==> config.mk <==
export PLATFORM = ihp-sg13g2
export DESIGN_NAME = clock_period_meter
export DESIGN_NICKNAME = d
export VERILOG_FILES = /design/src/rtl/clock_period_meter.sv
export SDC_FILE = /design/constraint.sdc
export NUM_CORES = 1
export LEC_CHECK = 0
export BUFFER_PORTS_ARGS = -buffer_cell sg13g2_buf_2
export CORE_MARGIN = 20
export CORE_UTILIZATION = 57
export CTS_CLUSTER_SIZE = 4
export DETAILED_ROUTE_END_ITERATION = 7
export GPL_TIMING_DRIVEN = 0
export PLACE_DENSITY = 0.81
export SYNTH_ARGS = -nofsm -noshare
export SYNTH_HDL_FRONTEND = slang
export SYNTH_SLANG_ARGS = --single-unit
==> constraint.sdc <==
create_clock -name clk_in -period 2.5 [get_ports clk_in]
set_input_delay 0.5 -clock clk_in [delete_from_list [all_inputs] [get_ports clk_in]]
set_output_delay 0.5 -clock clk_in [all_outputs]
set_load 0.005 [all_outputs]
==> src/rtl/clock_period_meter.sv <==
// clock_period_meter: measures period and high time of an asynchronous slow signal in clk_in cycles.
// Optional GLITCH_FILTER_EN inserts a 3-tap majority filter between the synchroniser and edge detect.
module clock_period_meter #(
   parameter int CNT_W          = 16,
   parameter int SYNC_STAGES    = 2,
   parameter int TIMEOUT_CYCLES = 1024
) (
   input  logic             clk_in,
   input  logic             reset,
   input  logic             sig_in,
   output logic [CNT_W-1:0] period,
   output logic [CNT_W-1:0] high_time,
   output logic             meas_valid,
   output logic             locked,
   output logic             overflow,
   output logic             timeout
);
   localparam logic [CNT_W-1:0] CNT_MAX = '1;
   localparam logic [CNT_W-1:0] CNT_ONE = CNT_W'(1);
   localparam logic [CNT_W-1:0] TO_LAST = CNT_W'(TIMEOUT_CYCLES - 1);

   localparam logic [1:0] ST_IDLE   = 2'd0;
   localparam logic [1:0] ST_ARMED  = 2'd1;
   localparam logic [1:0] ST_LOCKED = 2'd2;

   logic [SYNC_STAGES-1:0] sync_q;
   logic                   sync_out;
   logic                   s;
   logic                   s_prev_q;
   logic                   rise;

   logic [1:0]       state_q, state_d;
   logic [CNT_W-1:0] cnt_q, cnt_d;
   logic [CNT_W-1:0] hi_q, hi_d;
   logic [CNT_W-1:0] period_q, period_d;
   logic [CNT_W-1:0] high_q, high_d;
   logic             mv_q, mv_d;
   logic             over_q, over_d;
   logic             to_q, to_d;

   always_ff @(posedge clk_in or posedge reset) begin
      if (reset) sync_q <= '0;
      else       sync_q <= {sync_q[SYNC_STAGES-2:0], sig_in};
   end

   assign sync_out = sync_q[SYNC_STAGES-1];

`ifdef GLITCH_FILTER_EN
   // Registered majority of the current and two previous synced samples.
   logic [1:0] tap_q;
   logic       filt_q;

   always_ff @(posedge clk_in or posedge reset) begin
      if (reset) begin
         tap_q  <= '0;
         filt_q <= 1'b0;
      end else begin
         tap_q  <= {tap_q[0], sync_out};
         filt_q <= (sync_out & tap_q[0]) | (sync_out & tap_q[1]) | (tap_q[0] & tap_q[1]);
      end
   end

   assign s = filt_q;
`else
   assign s = sync_out;
`endif

   assign rise = s & ~s_prev_q;

   always_comb begin
      cnt_d = (cnt_q == CNT_MAX) ? cnt_q : cnt_q + CNT_ONE;
      hi_d  = (s && hi_q != CNT_MAX) ? hi_q + CNT_ONE : hi_q;
      if (rise) begin
         cnt_d = '0;
         hi_d  = CNT_ONE;
      end
   end

   always_comb begin
      state_d  = state_q;
      period_d = period_q;
      high_d   = high_q;
      over_d   = over_q;
      to_d     = to_q;
      mv_d     = 1'b0;
      case (state_q)
         ST_IDLE: begin
            if (rise) state_d = ST_ARMED;
         end
         ST_ARMED, ST_LOCKED: begin
            // A rise on the timeout cycle takes priority over declaring loss.
            if (rise) begin
               state_d  = ST_LOCKED;
               period_d = (cnt_q == CNT_MAX) ? CNT_MAX : cnt_q + CNT_ONE;
               high_d   = hi_q;
               over_d   = (cnt_q == CNT_MAX);
               to_d     = 1'b0;
               mv_d     = 1'b1;
            end else if (cnt_q == TO_LAST) begin
               state_d = ST_IDLE;
               to_d    = 1'b1;
            end
         end
         default: state_d = ST_IDLE;
      endcase
   end

   always_ff @(posedge clk_in or posedge reset) begin
      if (reset) begin
         s_prev_q <= 1'b0;
         state_q  <= ST_IDLE;
         cnt_q    <= '0;
         hi_q     <= '0;
         period_q <= '0;
         high_q   <= '0;
         mv_q     <= 1'b0;
         over_q   <= 1'b0;
         to_q     <= 1'b0;
      end else begin
         s_prev_q <= s;
         state_q  <= state_d;
         cnt_q    <= cnt_d;
         hi_q     <= hi_d;
         period_q <= period_d;
         high_q   <= high_d;
         mv_q     <= mv_d;
         over_q   <= over_d;
         to_q     <= to_d;
      end
   end

   assign period     = period_q;
   assign high_time  = high_q;
   assign meas_valid = mv_q;
   assign locked     = (state_q == ST_LOCKED);
   assign overflow   = over_q;
   assign timeout    = to_q;

endmodule
== Word level (Yosys, flattened, before mapping) ==
Cells that the tools add are included.

* $add $sub $neg: 2
* Multiply operators: 0
* Divide/modulo/power cells: 0
* Order comparisons: 0
* Equality and inequality tests: 8
* Shift operators: 0
* Mux-type cells: 13
* Bitwise gates (word level): 2
* Reductions and logical operators: 8

{| class="wikitable"
|+ Operators with widths
! cell !! number
|-
| 16-bit 2-to-1 mux || 5
|-
| 16-bit by 1-bit adder with 16-bit output (second input constant) || 2
|-
| 16-bit by 10-bit equality test with 1-bit output (second input constant) || 1
|-
| 16-bit equality test (second input constant) || 1
|-
| 16-bit inequality test (second input constant) || 1
|-
| 2-bit 2-to-1 mux || 3
|-
| 2-bit AND reduction || 3
|-
| 1-bit 2-to-1 mux || 4
|-
| 2-bit inequality test (second input constant) || 2
|-
| 2-bit case mux with 2 select lines || 1
|-
| 2-bit nonzero test || 2
|-
| 3-bit inequality test (second input constant) || 1
|-
| 2-bit by 1-bit equality test with 1-bit output (second input constant) || 1
|-
| 2-bit equality test (second input constant) || 1
|-
| 2-bit logical NOT || 1
|-
| 2-bit OR reduction || 1
|-
| 1-bit AND || 1
|-
| 1-bit logical AND || 1
|-
| 1-bit inverter || 1
|}

* Register bits: 72
* Latch bits: 0
* Memory bits (writable): 0
* ROM bits: 0
* Input port bits: 3
* Output and inout bits: 36
* Word-level logic and storage cells: 43
* Memories: 0

== Depth between registers and ports, before layout ==
Gate-level depths: netlist of the first run.

* Depth after elaboration: 4
* Gate-level depth with buffers: 8
* Gate-level depth less buffers: 6

== Least setup slack after synthesis of the first run ==
OpenSTA, ideal clock, no wires.

* Kind: reg2reg
* Start point: register cnt_q[4]
* End point: register period_q[7], in the netlist period[7]
* Library setup time: 0.122 ns
* Arrival time: 1.052 ns
* Data required time: 2.378 ns
* Path slack: 1.325 ns
* Stages on the path, launching flop included: 8
* Buffers on the path: 2
* Period minus slack after synthesis: 1.175 ns
* Path through: dfrbpq_1 > nand3_1 > nor4_2 > nand4_1 > buf_4 > buf_8 > and2_2 > a21oi_2

* Cells in the longest elaborated chain, start to end: 2
* Elaborated cells on any way between the ends: 3
* Those cells by class: add/sub: 1; eq/ne: 1; mux: 1

{| class="wikitable"
|+ Ends and longest elaborated chain
! element !! line !! source
|-
| start, declared || 33 || <nowiki>logic [CNT_W-1:0] cnt_q, cnt_d;</nowiki>
|-
| start signal, assigned || 122 || <nowiki>cnt_q <= cnt_d;</nowiki>
|-
| 16-bit by 1-bit adder with 16-bit output or 16-bit equality test (tied branches) || 94 || <nowiki>period_d = (cnt_q == CNT_MAX) ? CNT_MAX : cnt_q + CNT_ONE;</nowiki>
|-
| 16-bit 2-to-1 mux (*) || 94 ||
|-
| end signal, assigned || 124 || <nowiki>period_q <= period_d;</nowiki>
|-
| end, declared || 35 || <nowiki>logic [CNT_W-1:0] period_q, period_d;</nowiki>
|}

Every way passes the cells marked *; elsewhere a longest branch is shown, timed or not.
A chain may end at the register's enable or synchronous reset.

== Final worst setup path of the first run ==
* Start point: register sync_q[1]
* End point: register high_q[9], in the netlist high_time[9]

* Cells in the longest elaborated chain, start to end: 2

{| class="wikitable"
|+ Ends and longest elaborated chain
! element !! line !! source
|-
| start, declared || 26 || <nowiki>logic [SYNC_STAGES-1:0] sync_q;</nowiki>
|-
| start signal, assigned || 43 || <nowiki>else sync_q <= {sync_q[SYNC_STAGES-2:0], sig_in};</nowiki>
|-
| 1-bit AND || 68 || <nowiki>assign rise = s & ~s_prev_q;</nowiki>
|-
| 2-bit AND reduction (no line) || n/a ||
|-
| end signal, assigned || 125 || <nowiki>high_q <= high_d;</nowiki>
|-
| end, declared || 36 || <nowiki>logic [CNT_W-1:0] high_q, high_d;</nowiki>
|}

No other way between the ends.

==> flow_metrics.env, run 1 <==
export IMPL_power_density_mw_per_mm2=427
export IMPL_start_util=0.595
export IMPL_finalMaxSlewViolations=0
export IMPL_cts_tree="done"
export IMPL_drt_iter0_drc=168
export IMPL_core_mm2=0.0100
export IMPL_cts_inserted_buffers=17
export IMPL_synth_comb_area_leader="simple AND/OR/NAND/NOR gates"
export IMPL_synth_commonest_cells="72 x dfrbpq_1, 27 x nor2_1, 23 x mux2_1"
export IMPL_antenna_found_initial=0
export IMPL_wl_metal2_um=5380
export IMPL_vias_per_cell=6.41
export IMPL_ant_nets=0
export IMPL_maxSlewHeadroom=0.853
export IMPL_violations="max-fanout violations"
export IMPL_fin_cells=396
export IMPL_ioPinCount=39
export IMPL_cts_root_buf="buf_4"
export IMPL_yosysMostFrequentCell="dfrbpq_1"
export IMPL_area_delta_synth_final_pct=15.8
export IMPL_overflow=0
export IMPL_syn_avg_cell_area_um2=19.3
export IMPL_finalClockSkew_ps=6.58
export IMPL_fmax_ghz=0.573
export IMPL_hp_class="reg2reg"
export IMPL_grt_pass1_vias=2578
export IMPL_ys_ff_latch=72
export IMPL_dp_cells=371
export IMPL_whs_ps=196
export IMPL_port_buffer_count=38
export IMPL_rows=26
export IMPL_synth_simple_area_share=0.191
export IMPL_yosysTopAreaCell="dfrbpq_1"
export IMPL_routedWlPerCell_um=26.2
export IMPL_insertion_delay_ps=340
export IMPL_drc=0
export IMPL_grt_max_degree=17
export IMPL_ys_flop_type="dfrbpq_1"
export IMPL_die_w_um=142
export IMPL_clockBufferDepth=2
export IMPL_drt_pass1_iter_count=4
export IMPL_syn_inst=310
export IMPL_grt_first_pass_wirelength_um=16500
export IMPL_worstSetupStartpointType="flop"
export IMPL_crit_type="reg2reg"
export IMPL_crit_required_ps=2720
export IMPL_synth_mux_area_frac=0.0698
export IMPL_num_vias=2538
export IMPL_postPlaceCellArea_mm2=0.00649
export IMPL_gp_congestion=0.488
export IMPL_grt_usage=0.0749
export IMPL_finalHoldViolations=0
export IMPL_ctsHoldBuffers=0
export IMPL_fillers=448
export IMPL_peakVddDrop_uv=4180
export IMPL_nWellTaps=0
export IMPL_cts_resized=0
export IMPL_drt_wl_total_um=10400
export IMPL_wl_metal4_um=187
export IMPL_clock_sinks=72
export IMPL_synth_area_mm2=0.00598
export IMPL_synth_top_area_share=0.590
export IMPL_setup_tns_ps=0
export IMPL_critical_path_max_fanout=8
export IMPL_antenna_cells=0
export IMPL_drv_cap=0
export IMPL_die_area_mm2=0.0203
export IMPL_cellLeakagePower_nw=242
export IMPL_synth_nets=313
export IMPL_worst_ep_arrival_time_ps=1970
export IMPL_finalCritPeriodShare=0.698
export IMPL_place_hpwl_um=7650
export IMPL_cts_htree_levels=4
export IMPL_drive_gt1_frac=0.194
export IMPL_drv_fanout=1
export IMPL_outcome="finished with violations"
export IMPL_tightest_slew_ps=369
export IMPL_setup_viol=0
export IMPL_synth_compound_area_frac=0.0910
export IMPL_path_clk_slew_ps=30
export IMPL_ys_types=35
export IMPL_post_cts_setup_buffers=0
export IMPL_dr_wl_metal3_um=4800
export IMPL_period_needed_ps=1750
export IMPL_ys_top_cells_by_area="dfrbpq_1 59%, mux2_1 7.0%, a21oi_1 3.3%"
export IMPL_die_h_um=142
export IMPL_rsz0062_at_grt="no"
export IMPL_design_area_mm2=0.00693
export IMPL_synth_warnings=1
export IMPL_critPathCaptureType="flop"
export IMPL_synthXorXnorAreaFrac=0.0194
export IMPL_nets=393
export IMPL_seq_area_frac_synth=0.590
final timing paths:
check / start / to / slack, ps / cells past startpoint
max reg2reg: sync_q[1]$_DFF_PP0_ / high_time[9]$_DFFE_PP0P_ / 750 / 9
min in group asynchronous: reset / period[2]$_DFFE_PP0P_ / 700 / 4
max in group asynchronous: reset / cnt_q[14]$_DFFE_PP0P_ / 1430 / 5
max: sync_q[1]$_DFF_PP0_ / high_time[9]$_DFFE_PP0P_ / 750 / 9
min: sync_q[0]$_DFF_PP0_ / sync_q[1]$_DFF_PP0_ / 200 / 0
min reg2reg: sync_q[0]$_DFF_PP0_ / sync_q[1]$_DFF_PP0_ / 200 / 0
flip-flops by register name, summed over array words and instances (netlist names):
signal / count
cnt_q: 16
hi_q: 16
high_time: 16
meas_valid: 1
overflow: 1
period: 16
s_prev_q: 1
state_q: 2
sync_q: 2
timeout: 1
stage by stage:
stage	power, mW	utilization	setup WS (ps)
after floorplan	2.03	-	538
after global placement	2.15	0.629	78.1
after detailed placement	2.18	0.646	771
after CTS	2.98	0.689	763
after global routing	3.07	0.689	590
final	2.96	0.689	754
per-layer routing:
layer / part of all wire / GRT usage
Metal2: 0.52 / 0.185
Metal3: 0.46 / 0.122
Metal4: 0.018 / 0.000933
Metal5: 0 / 0
critical path: stages, from the launching register on:
cell and delay (ps):
dfrbpq_1 220, inv_2 60, buf_1 160, nor2_2 110, buf_1 210, nand2_2 190, inv_2 100, buf_2 110
buf_1 250, mux2_1 220
cell families (layout without fill, tap and decap cells):
group	Yosys count	count (layout)
buf+inv	30	116
compound gates	54	54
mux	23	23
flops	72	72
xor+xnor	8	8
simple gates	123	123
cells in the final DEF, fill, tap and decap left out, types with 4 or more instances in the layout:
master	synthesis	routed
buf_2	3	41
dfrbpq_1	72	72
and2_1	15	15
a22oi_1	4	4
mux2_1	23	23
nor2_2	4	4
inv_1	17	25
nor2_1	27	27
nor4_1	6	6
nand2b_1	6	6
nand4_1	14	14
nand3_1	12	12
xnor2_1	6	6
a21oi_1	22	22
o21ai_1	17	17
nor3_1	6	6
buf_8	2	18
nand2_1	18	18
a21o_1	7	7
buf_1	5	28
layout make-up:
type                       count  area, um2  area share
sequential                    72       3530       0.509
clock buffer                  17        392      0.0566
clock inverter                 8       43.5     0.00629
multi-input combinational    208       2220       0.321
inverter                      19        107      0.0155
timing repair buffer          61        512      0.0739
buffer                        11        125      0.0181
power by group:
| part | internal (mW) | total, mW | switching, mW |
|---|---|---|---|
| Clock | 0.492 | 0.800 | 0.308 |
| Sequential | 1.77 | 1.83 | 0.0615 |
| Combinational | 0.166 | 0.327 | 0.161 |
| Total | 2.43 | 2.96 | 0.530 |
Note: power is estimated with default switching activity, not from simulation.
==> inputs of run 2 (changes only) <==
- ABC_AREA: unset -> 1
- CORE_UTILIZATION: 57 -> 52
- PLACE_DENSITY: 0.81 -> 0.77
- clock period: 2.5 -> 1.5 ns (I/O delays scaled with it)
==> run 2 against run 1 <==
Compared with the run above:
- wire length is 20% higher
- largest power group unchanged
- largest cell class unchanged
- final cell count grew 37%
- non-clock buffer count up 85
- maximum frequency is 5.0% higher
- sequential power is 63% higher
- first-iteration DRC count rose by 46%
- clock-buffer cell count up 7
- utilization increased by 5.8 points
- combinational power increased by 130%
- setup slack got worse by 920 ps
- the flow finishes with violations (max-fanout violations, negative setup slack)
- power up 75%
- global-route usage is 0.13 points higher
==> flow_metrics.env, run 2 <==
export IMPL_final_common_cell="buf_1"
export IMPL_drt_iter0_drc=246
export IMPL_grt_first_pass_wirelength_um=18900
export IMPL_start_util=0.553
export IMPL_port_buffer_count=38
export IMPL_insertion_delay_ps=330
export IMPL_whs_path_depth=1
export IMPL_die_area_mm2=0.0220
export IMPL_grt_pass1_vias=3001
export IMPL_drt_wl_total_um=12500
export IMPL_clock_sinks=72
export IMPL_drv_cap=0
export IMPL_violations="max-fanout violations, negative setup slack"
export IMPL_nWellTaps=0
export IMPL_syn_avg_cell_area_um2=16.5
export IMPL_vias_per_cell=5.70
export IMPL_maxSlewHeadroom=0.905
export IMPL_ioPinCount=39
export IMPL_synth_nets=373
export IMPL_ant_nets=0
export IMPL_ctsHoldBuffers=0
export IMPL_drc=0
export IMPL_rr_worst_depth=20
export IMPL_synth_top_area_share=0.578
export IMPL_place_hpwl_um=7720
export IMPL_antenna_cells=0
export IMPL_synth_mux_area_frac=0.0149
export IMPL_nets=532
export IMPL_cts_root_buf="buf_4"
export IMPL_synth_compound_area_frac=0.0509
export IMPL_crit_required_ps=1710
export IMPL_fmax_ghz=0.602
export IMPL_core_mm2=0.0110
export IMPL_hp_start="sig_in"
export IMPL_synth_area_mm2=0.00610
export IMPL_gp_congestion=0.483
export IMPL_num_vias=3087
export IMPL_outcome="finished with violations"
export IMPL_grt_usage=0.0762
export IMPL_grt_max_degree=17
export IMPL_worst_ep_arrival_time_ps=1870
export IMPL_routedWlPerCell_um=23.0
export IMPL_yosysTopAreaCell="dfrbpq_1"
export IMPL_synthXorXnorAreaFrac=0.0262
export IMPL_worstSetupStartpointType="flop"
export IMPL_finalHoldViolations=0
export IMPL_power_total_mw=5.16
export IMPL_seq_area_frac_synth=0.578
export IMPL_ys_types=25
export IMPL_clockBufferDepth=2
export IMPL_path_clk_slew_ps=30
export IMPL_critPathSlowestCell="dfrbpq_2"
export IMPL_cts_tree="done"
export IMPL_finalCritPeriodShare=1.11
export IMPL_peakVddDrop_uv=7500
export IMPL_synth_warnings=1
export IMPL_power_density_mw_per_mm2=627
export IMPL_whs_ps=51.9
export IMPL_synth_simple_area_share=0.262
export IMPL_layout_common_cells="94 x buf_1, 65 x dfrbpq_1, 56 x nand2_1, 52 x buf_2, 45 x nand2_2"
export IMPL_cellLeakagePower_nw=243
export IMPL_crit_type="reg2reg"
export IMPL_finalMaxSlewViolations=0
export IMPL_pre_cts_slack_ps=-807
export IMPL_setup_tns_ps=-4410
export IMPL_hp_class="in2reg"
export IMPL_fin_ws_ps=-162
export IMPL_r2r_end="period[3]$_DFFE_PP0P_"
export IMPL_ys_flop_type="dfrbpq_1"
export IMPL_synth_commonest_cells="99 x nand2_1, 72 x dfrbpq_1, 37 x inv_1"
export IMPL_die_h_um=148
export IMPL_drive_gt1_frac=0.319
export IMPL_r2r_start="cnt_q[1]$_DFFE_PP0P_"
export IMPL_cpLargestDelayFamily="buffers and inverters"
export IMPL_crit_chain="nand2_2 > buf_1 > buf_1 > buf_1 > buf_1 > buf_1 > buf_1 > buf_1 > buf_1 > buf_1 > buf_1 > buf_1 > buf_1 > buf_1 > buf_1 > inv_1 > a21oi_1 > nor2_2 > nor2_1 > a22oi_1"
export IMPL_rows=27
export IMPL_cts_htree_levels=4
export IMPL_period_needed_ps=1660
export IMPL_area_delta_synth_final_pct=35.0
export IMPL_antenna_found_initial=0
export IMPL_path_buf_inv=15
export IMPL_syn_inst=370
export IMPL_drv_fanout=1
export IMPL_critical_path_max_fanout=2
export IMPL_rsz0062_at_grt="yes"
export IMPL_r2r_slack_ps=-160
export IMPL_fillers=463
export IMPL_min_to="sync_q[0]$_DFF_PP0_"
export IMPL_finalClockSkew_ps=5.78
export IMPL_setup_viol=44
export IMPL_ys_ff_latch=72
export IMPL_yosysMostFrequentCell="nand2_1"
export IMPL_cts_inserted_buffers=17
export IMPL_critPathCaptureType="flop"
export IMPL_die_w_um=148
export IMPL_synth_comb_area_leader="simple AND/OR/NAND/NOR gates"
export IMPL_overflow=0
export IMPL_drt_pass1_iter_count=4
export IMPL_max_stage_delay_ps=190
export IMPL_ys_top_cells_by_area="dfrbpq_1 58%, nand2_1 12%, nor2_1 3.9%"
export IMPL_utilization=0.747
export IMPL_crit_path_frequent_cell="buf_1"
export IMPL_tightest_slew_ps=238
## run 2: final cells by class
| type | count | area, um2 | area share |
|---|---|---|---|
| Buffer | 17 | 229 | 0.0278 |
| Clock buffer | 24 | 443 | 0.0538 |
| Clock inverter | 8 | 43.5 | 0.00529 |
| Inverter | 37 | 216 | 0.0262 |
| Multi-Input combinational cell | 244 | 2390 | 0.291 |
| Sequential cell | 72 | 3540 | 0.430 |
| Timing Repair Buffer | 140 | 1370 | 0.167 |
## run 2: power by group
group	switching [mW]	internal, mW
sequential	0.0801	2.91
combinational	0.405	0.353
clock	0.544	0.871
## run 2: how the worst max path moves through the flow
stage | startpoint | end | slack, ps | cells after the start
2_1_floorplan | cnt_q[1]$_DFFE_PP0P_ | period[3]$_DFFE_PP0P_ | -120 | 11
3_3_place_gp | cnt_q[0]$_DFFE_PP0P_ | period[2]$_DFFE_PP0P_ | -320 | 11
3_5_place_dp | cnt_q[0]$_DFFE_PP0P_ | period[2]$_DFFE_PP0P_ | -810 | 13
4_1_cts | cnt_q[0]$_DFFE_PP0P_ | period[2]$_DFFE_PP0P_ | -150 | 13
5_1_grt | cnt_q[1]$_DFFE_PP0P_ | period[3]$_DFFE_PP0P_ | -290 | 20
6_report | cnt_q[1]$_DFFE_PP0P_ | period[3]$_DFFE_PP0P_ | -160 | 20
## run 2: through the flow
step                cell area [um2]  std cells
global placement               6510        408
floorplan                      6170        370
CTS                            7960        535
global route                   8240        542
detailed placement             6710        435
finish                         8240        542
## run 2: kinds of logic (layout without fill, tap and decap cells)
logic type | Yosys count | in the layout
xor gates and xnor gates | 11 | 11
AOI/OAI and AO/OA | 32 | 32
and+or+nand+nor | 196 | 196
muxes | 5 | 5
DFF | 72 | 72
buffers and inverters | 54 | 226
## run 2: repair_timing
action                     in CTS  in global routing
pin swaps                      27                 18
setup buffers                 100                 35
setup endpoints to repair      66                 62
resized for setup              54                 55
## run 2: worst register-to-register path: stages (launching register included)
cell	delay (ps)
dfrbpq_2	190
nand2_2	50
buf_1	70
buf_1	60
buf_1	60
buf_1	70
buf_1	70
buf_1	70
buf_1	80
buf_1	80
buf_1	80
buf_1	80
buf_1	70
buf_1	60
buf_1	60
buf_1	100
inv_1	50
a21oi_1	100
nor2_2	50
nor2_1	60
a22oi_1	60
## run 2: metal layers
layer / vias up / track usage / wire [um]
Metal5: - / 0 / 5
Metal4: 2 / 0.000425 / 623
Metal3: 107 / 0.109 / 4810
Metal2: 1414 / 0.207 / 7030
Metal1: 1564 / - / -
==> inputs of run 3 (changes only) <==
- SETUP_SLACK_MARGIN: unset -> 0.2
==> run 3 against run 2 <==
Compared with the run above:
- sequential power is essentially flat
- utilization grew 1.7 points
- flip-flop and latch count is the same
- global-route usage grew 0.65 points
- setup slack lost 62 ps
- highest routed layer unchanged
- the flow still finishes with violations (max-fanout violations, negative setup slack)
==> flow_metrics.env, run 3 (same netlist as run 2, synthesis figures left out) <==
export IMPL_clock_sinks=72
export IMPL_antenna_found_initial=0
export IMPL_period_needed_ps=1720
export IMPL_fin_ws_ps=-224
export IMPL_die_w_um=148
export IMPL_final_common_cell="buf_1"
export IMPL_clockBufferDepth=2
export IMPL_rsz0062_at_grt="yes"
export IMPL_power_density_mw_per_mm2=611
export IMPL_drc=0
export IMPL_routedWlPerCell_um=26.2
export IMPL_tightest_slew_ps=267
export IMPL_multiInputGateArea_mm2=0.00240
export IMPL_setup_viol=49
export IMPL_peakVddDrop_uv=5730
export IMPL_maxSlewHeadroom=0.894
export IMPL_fillers=426
export IMPL_place_hpwl_um=7960
export IMPL_layout_common_cells="79 x buf_1, 65 x dfrbpq_1, 63 x nand2_1, 54 x buf_2, 39 x inv_1"
export IMPL_whs_ps=54.7
export IMPL_power_total_mw=5.15
export IMPL_gp_congestion=0.481
export IMPL_grt_usage=0.0827
export IMPL_finalCritPeriodShare=1.15
export IMPL_path_clk_slew_ps=30
export IMPL_wl_metal4_um=1250
export IMPL_pre_cts_slack_ps=-829
export IMPL_ioPinCount=39
export IMPL_rows=27
export IMPL_vias_per_cell=5.93
export IMPL_cellLeakagePower_nw=240
export IMPL_crit_required_ps=1720
export IMPL_violations="max-fanout violations, negative setup slack"
export IMPL_worstSetupStartpointType="flop"
export IMPL_hp_class="in2reg"
export IMPL_setup_tns_ps=-7550
export IMPL_insertion_delay_ps=330
export IMPL_nWellTaps=0
export IMPL_outcome="finished with violations"
export IMPL_num_vias=3196
export IMPL_drv_cap=0
export IMPL_start_util=0.553
export IMPL_ctsHoldBuffers=0
export IMPL_drv_fanout=1
export IMPL_critical_path_max_fanout=2
export IMPL_critPathCaptureType="flop"
export IMPL_cts_tree="done"
export IMPL_die_area_mm2=0.0220
export IMPL_ant_nets=0
export IMPL_finalMaxSlewViolations=0
export IMPL_drt_pass1_iter_count=4
export IMPL_top_layer="Metal5"
export IMPL_drive_gt1_frac=0.334
export IMPL_cts_root_buf="buf_4"
export IMPL_regArea_mm2=0.00354
export IMPL_overflow=0
export IMPL_finalClockSkew_ps=5.48
export IMPL_cts_htree_levels=4
export IMPL_port_buffer_count=38
export IMPL_nets=536
export IMPL_worst_ep_arrival_time_ps=1940
export IMPL_finalHoldViolations=0
export IMPL_drt_iter0_drc=336
export IMPL_crit_type="reg2reg"
export IMPL_grt_first_pass_wirelength_um=20300
export IMPL_dr_wl_metal3_um=5200
export IMPL_fmax_ghz=0.580
export IMPL_area_delta_synth_final_pct=38.0
export IMPL_cts_inserted_buffers=17
export IMPL_wl_metal2_um=7620
export IMPL_grt_pass1_vias=3026
export IMPL_drt_wl_total_um=14100
export IMPL_die_h_um=148
export IMPL_core_mm2=0.0110
export IMPL_antenna_cells=0
export IMPL_grt_max_degree=17
==> run 3: changes by cell type in the layout (fill, tap and decap cells not counted), sizes merged <==
cell | previous run | this run
buf | 181 | 178
==> run 3: through the flow <==
step / cells / instance area, um2 / utilization
CTS: 528 / 8000 / 0.726
floorplan: 370 / 6170 / -
detailed placement: 436 / 6720 / 0.610
finish: 539 / 8420 / 0.764
global route: 539 / 8420 / 0.764
global placement: 408 / 6520 / 0.591
==> run 3: power breakdown <==
part | switching (mW) | total, mW | internal [mW]
clock | 0.533 | 1.35 | 0.819
combinational | 0.431 | 0.802 | 0.371
sequential | 0.0856 | 2.99 | 2.91
total | 1.05 | 5.15 | 4.10
==> run 3: worst max-delay path: stages (launching register included) <==
cell and delay [ps]:
dfrbpq_2 190, nand2_2 70, nor3_2 80, buf_1 90
buf_1 70, buf_1 70, buf_1 70, buf_1 60
buf_1 60, buf_1 60, buf_1 60, buf_1 60
buf_1 60, buf_2 80, buf_8 70, nand3_1 120
xnor2_1 130, nand2b_2 130, and2_1 90
==> run 3: worst paths after layout <==
path	start	end	slack, ps	depth (start not counted)
setup / recovery	cnt_q[1]$_DFFE_PP0P_	cnt_q[6]$_DFFE_PP0P_	-220	18
hold reg to reg	sync_q[0]$_DFF_PP0_	sync_q[1]$_DFF_PP0_	200	0
max in group asynchronous	reset	hi_q[8]$_DFFE_PP0P_	410	6
min in group asynchronous	reset	period[8]$_DFFE_PP0P_	500	4
hold / removal	sig_in	sync_q[0]$_DFF_PP0_	50	1
setup reg to reg	cnt_q[1]$_DFFE_PP0P_	cnt_q[6]$_DFFE_PP0P_	-220	18
==> run 3: cell type report <==
| cell class | count | share of cell area |
|---|---|---|
| plain buffers | 17 | 0.0278 |
| clock buffers | 17 | 0.0466 |
| clock inverters | 8 | 0.00517 |
| inverters | 37 | 0.0269 |
| multi-input cells | 244 | 0.284 |
| flip-flops and latches | 72 | 0.420 |
| repair buffers | 144 | 0.189 |
==> run 3: what timing repair did <==
item	in CTS	in global routing
pin swaps	20	29
resized for setup	70	55
setup endpoints to repair	69	65
setup buffers	67	11
==> run 3: layer usage <==
metal	track usage	vias to the layer above
Metal4	0.00149	6
Metal3	0.114	155
Metal5	0	-
Metal1	-	1564
Metal2	0.229	1471
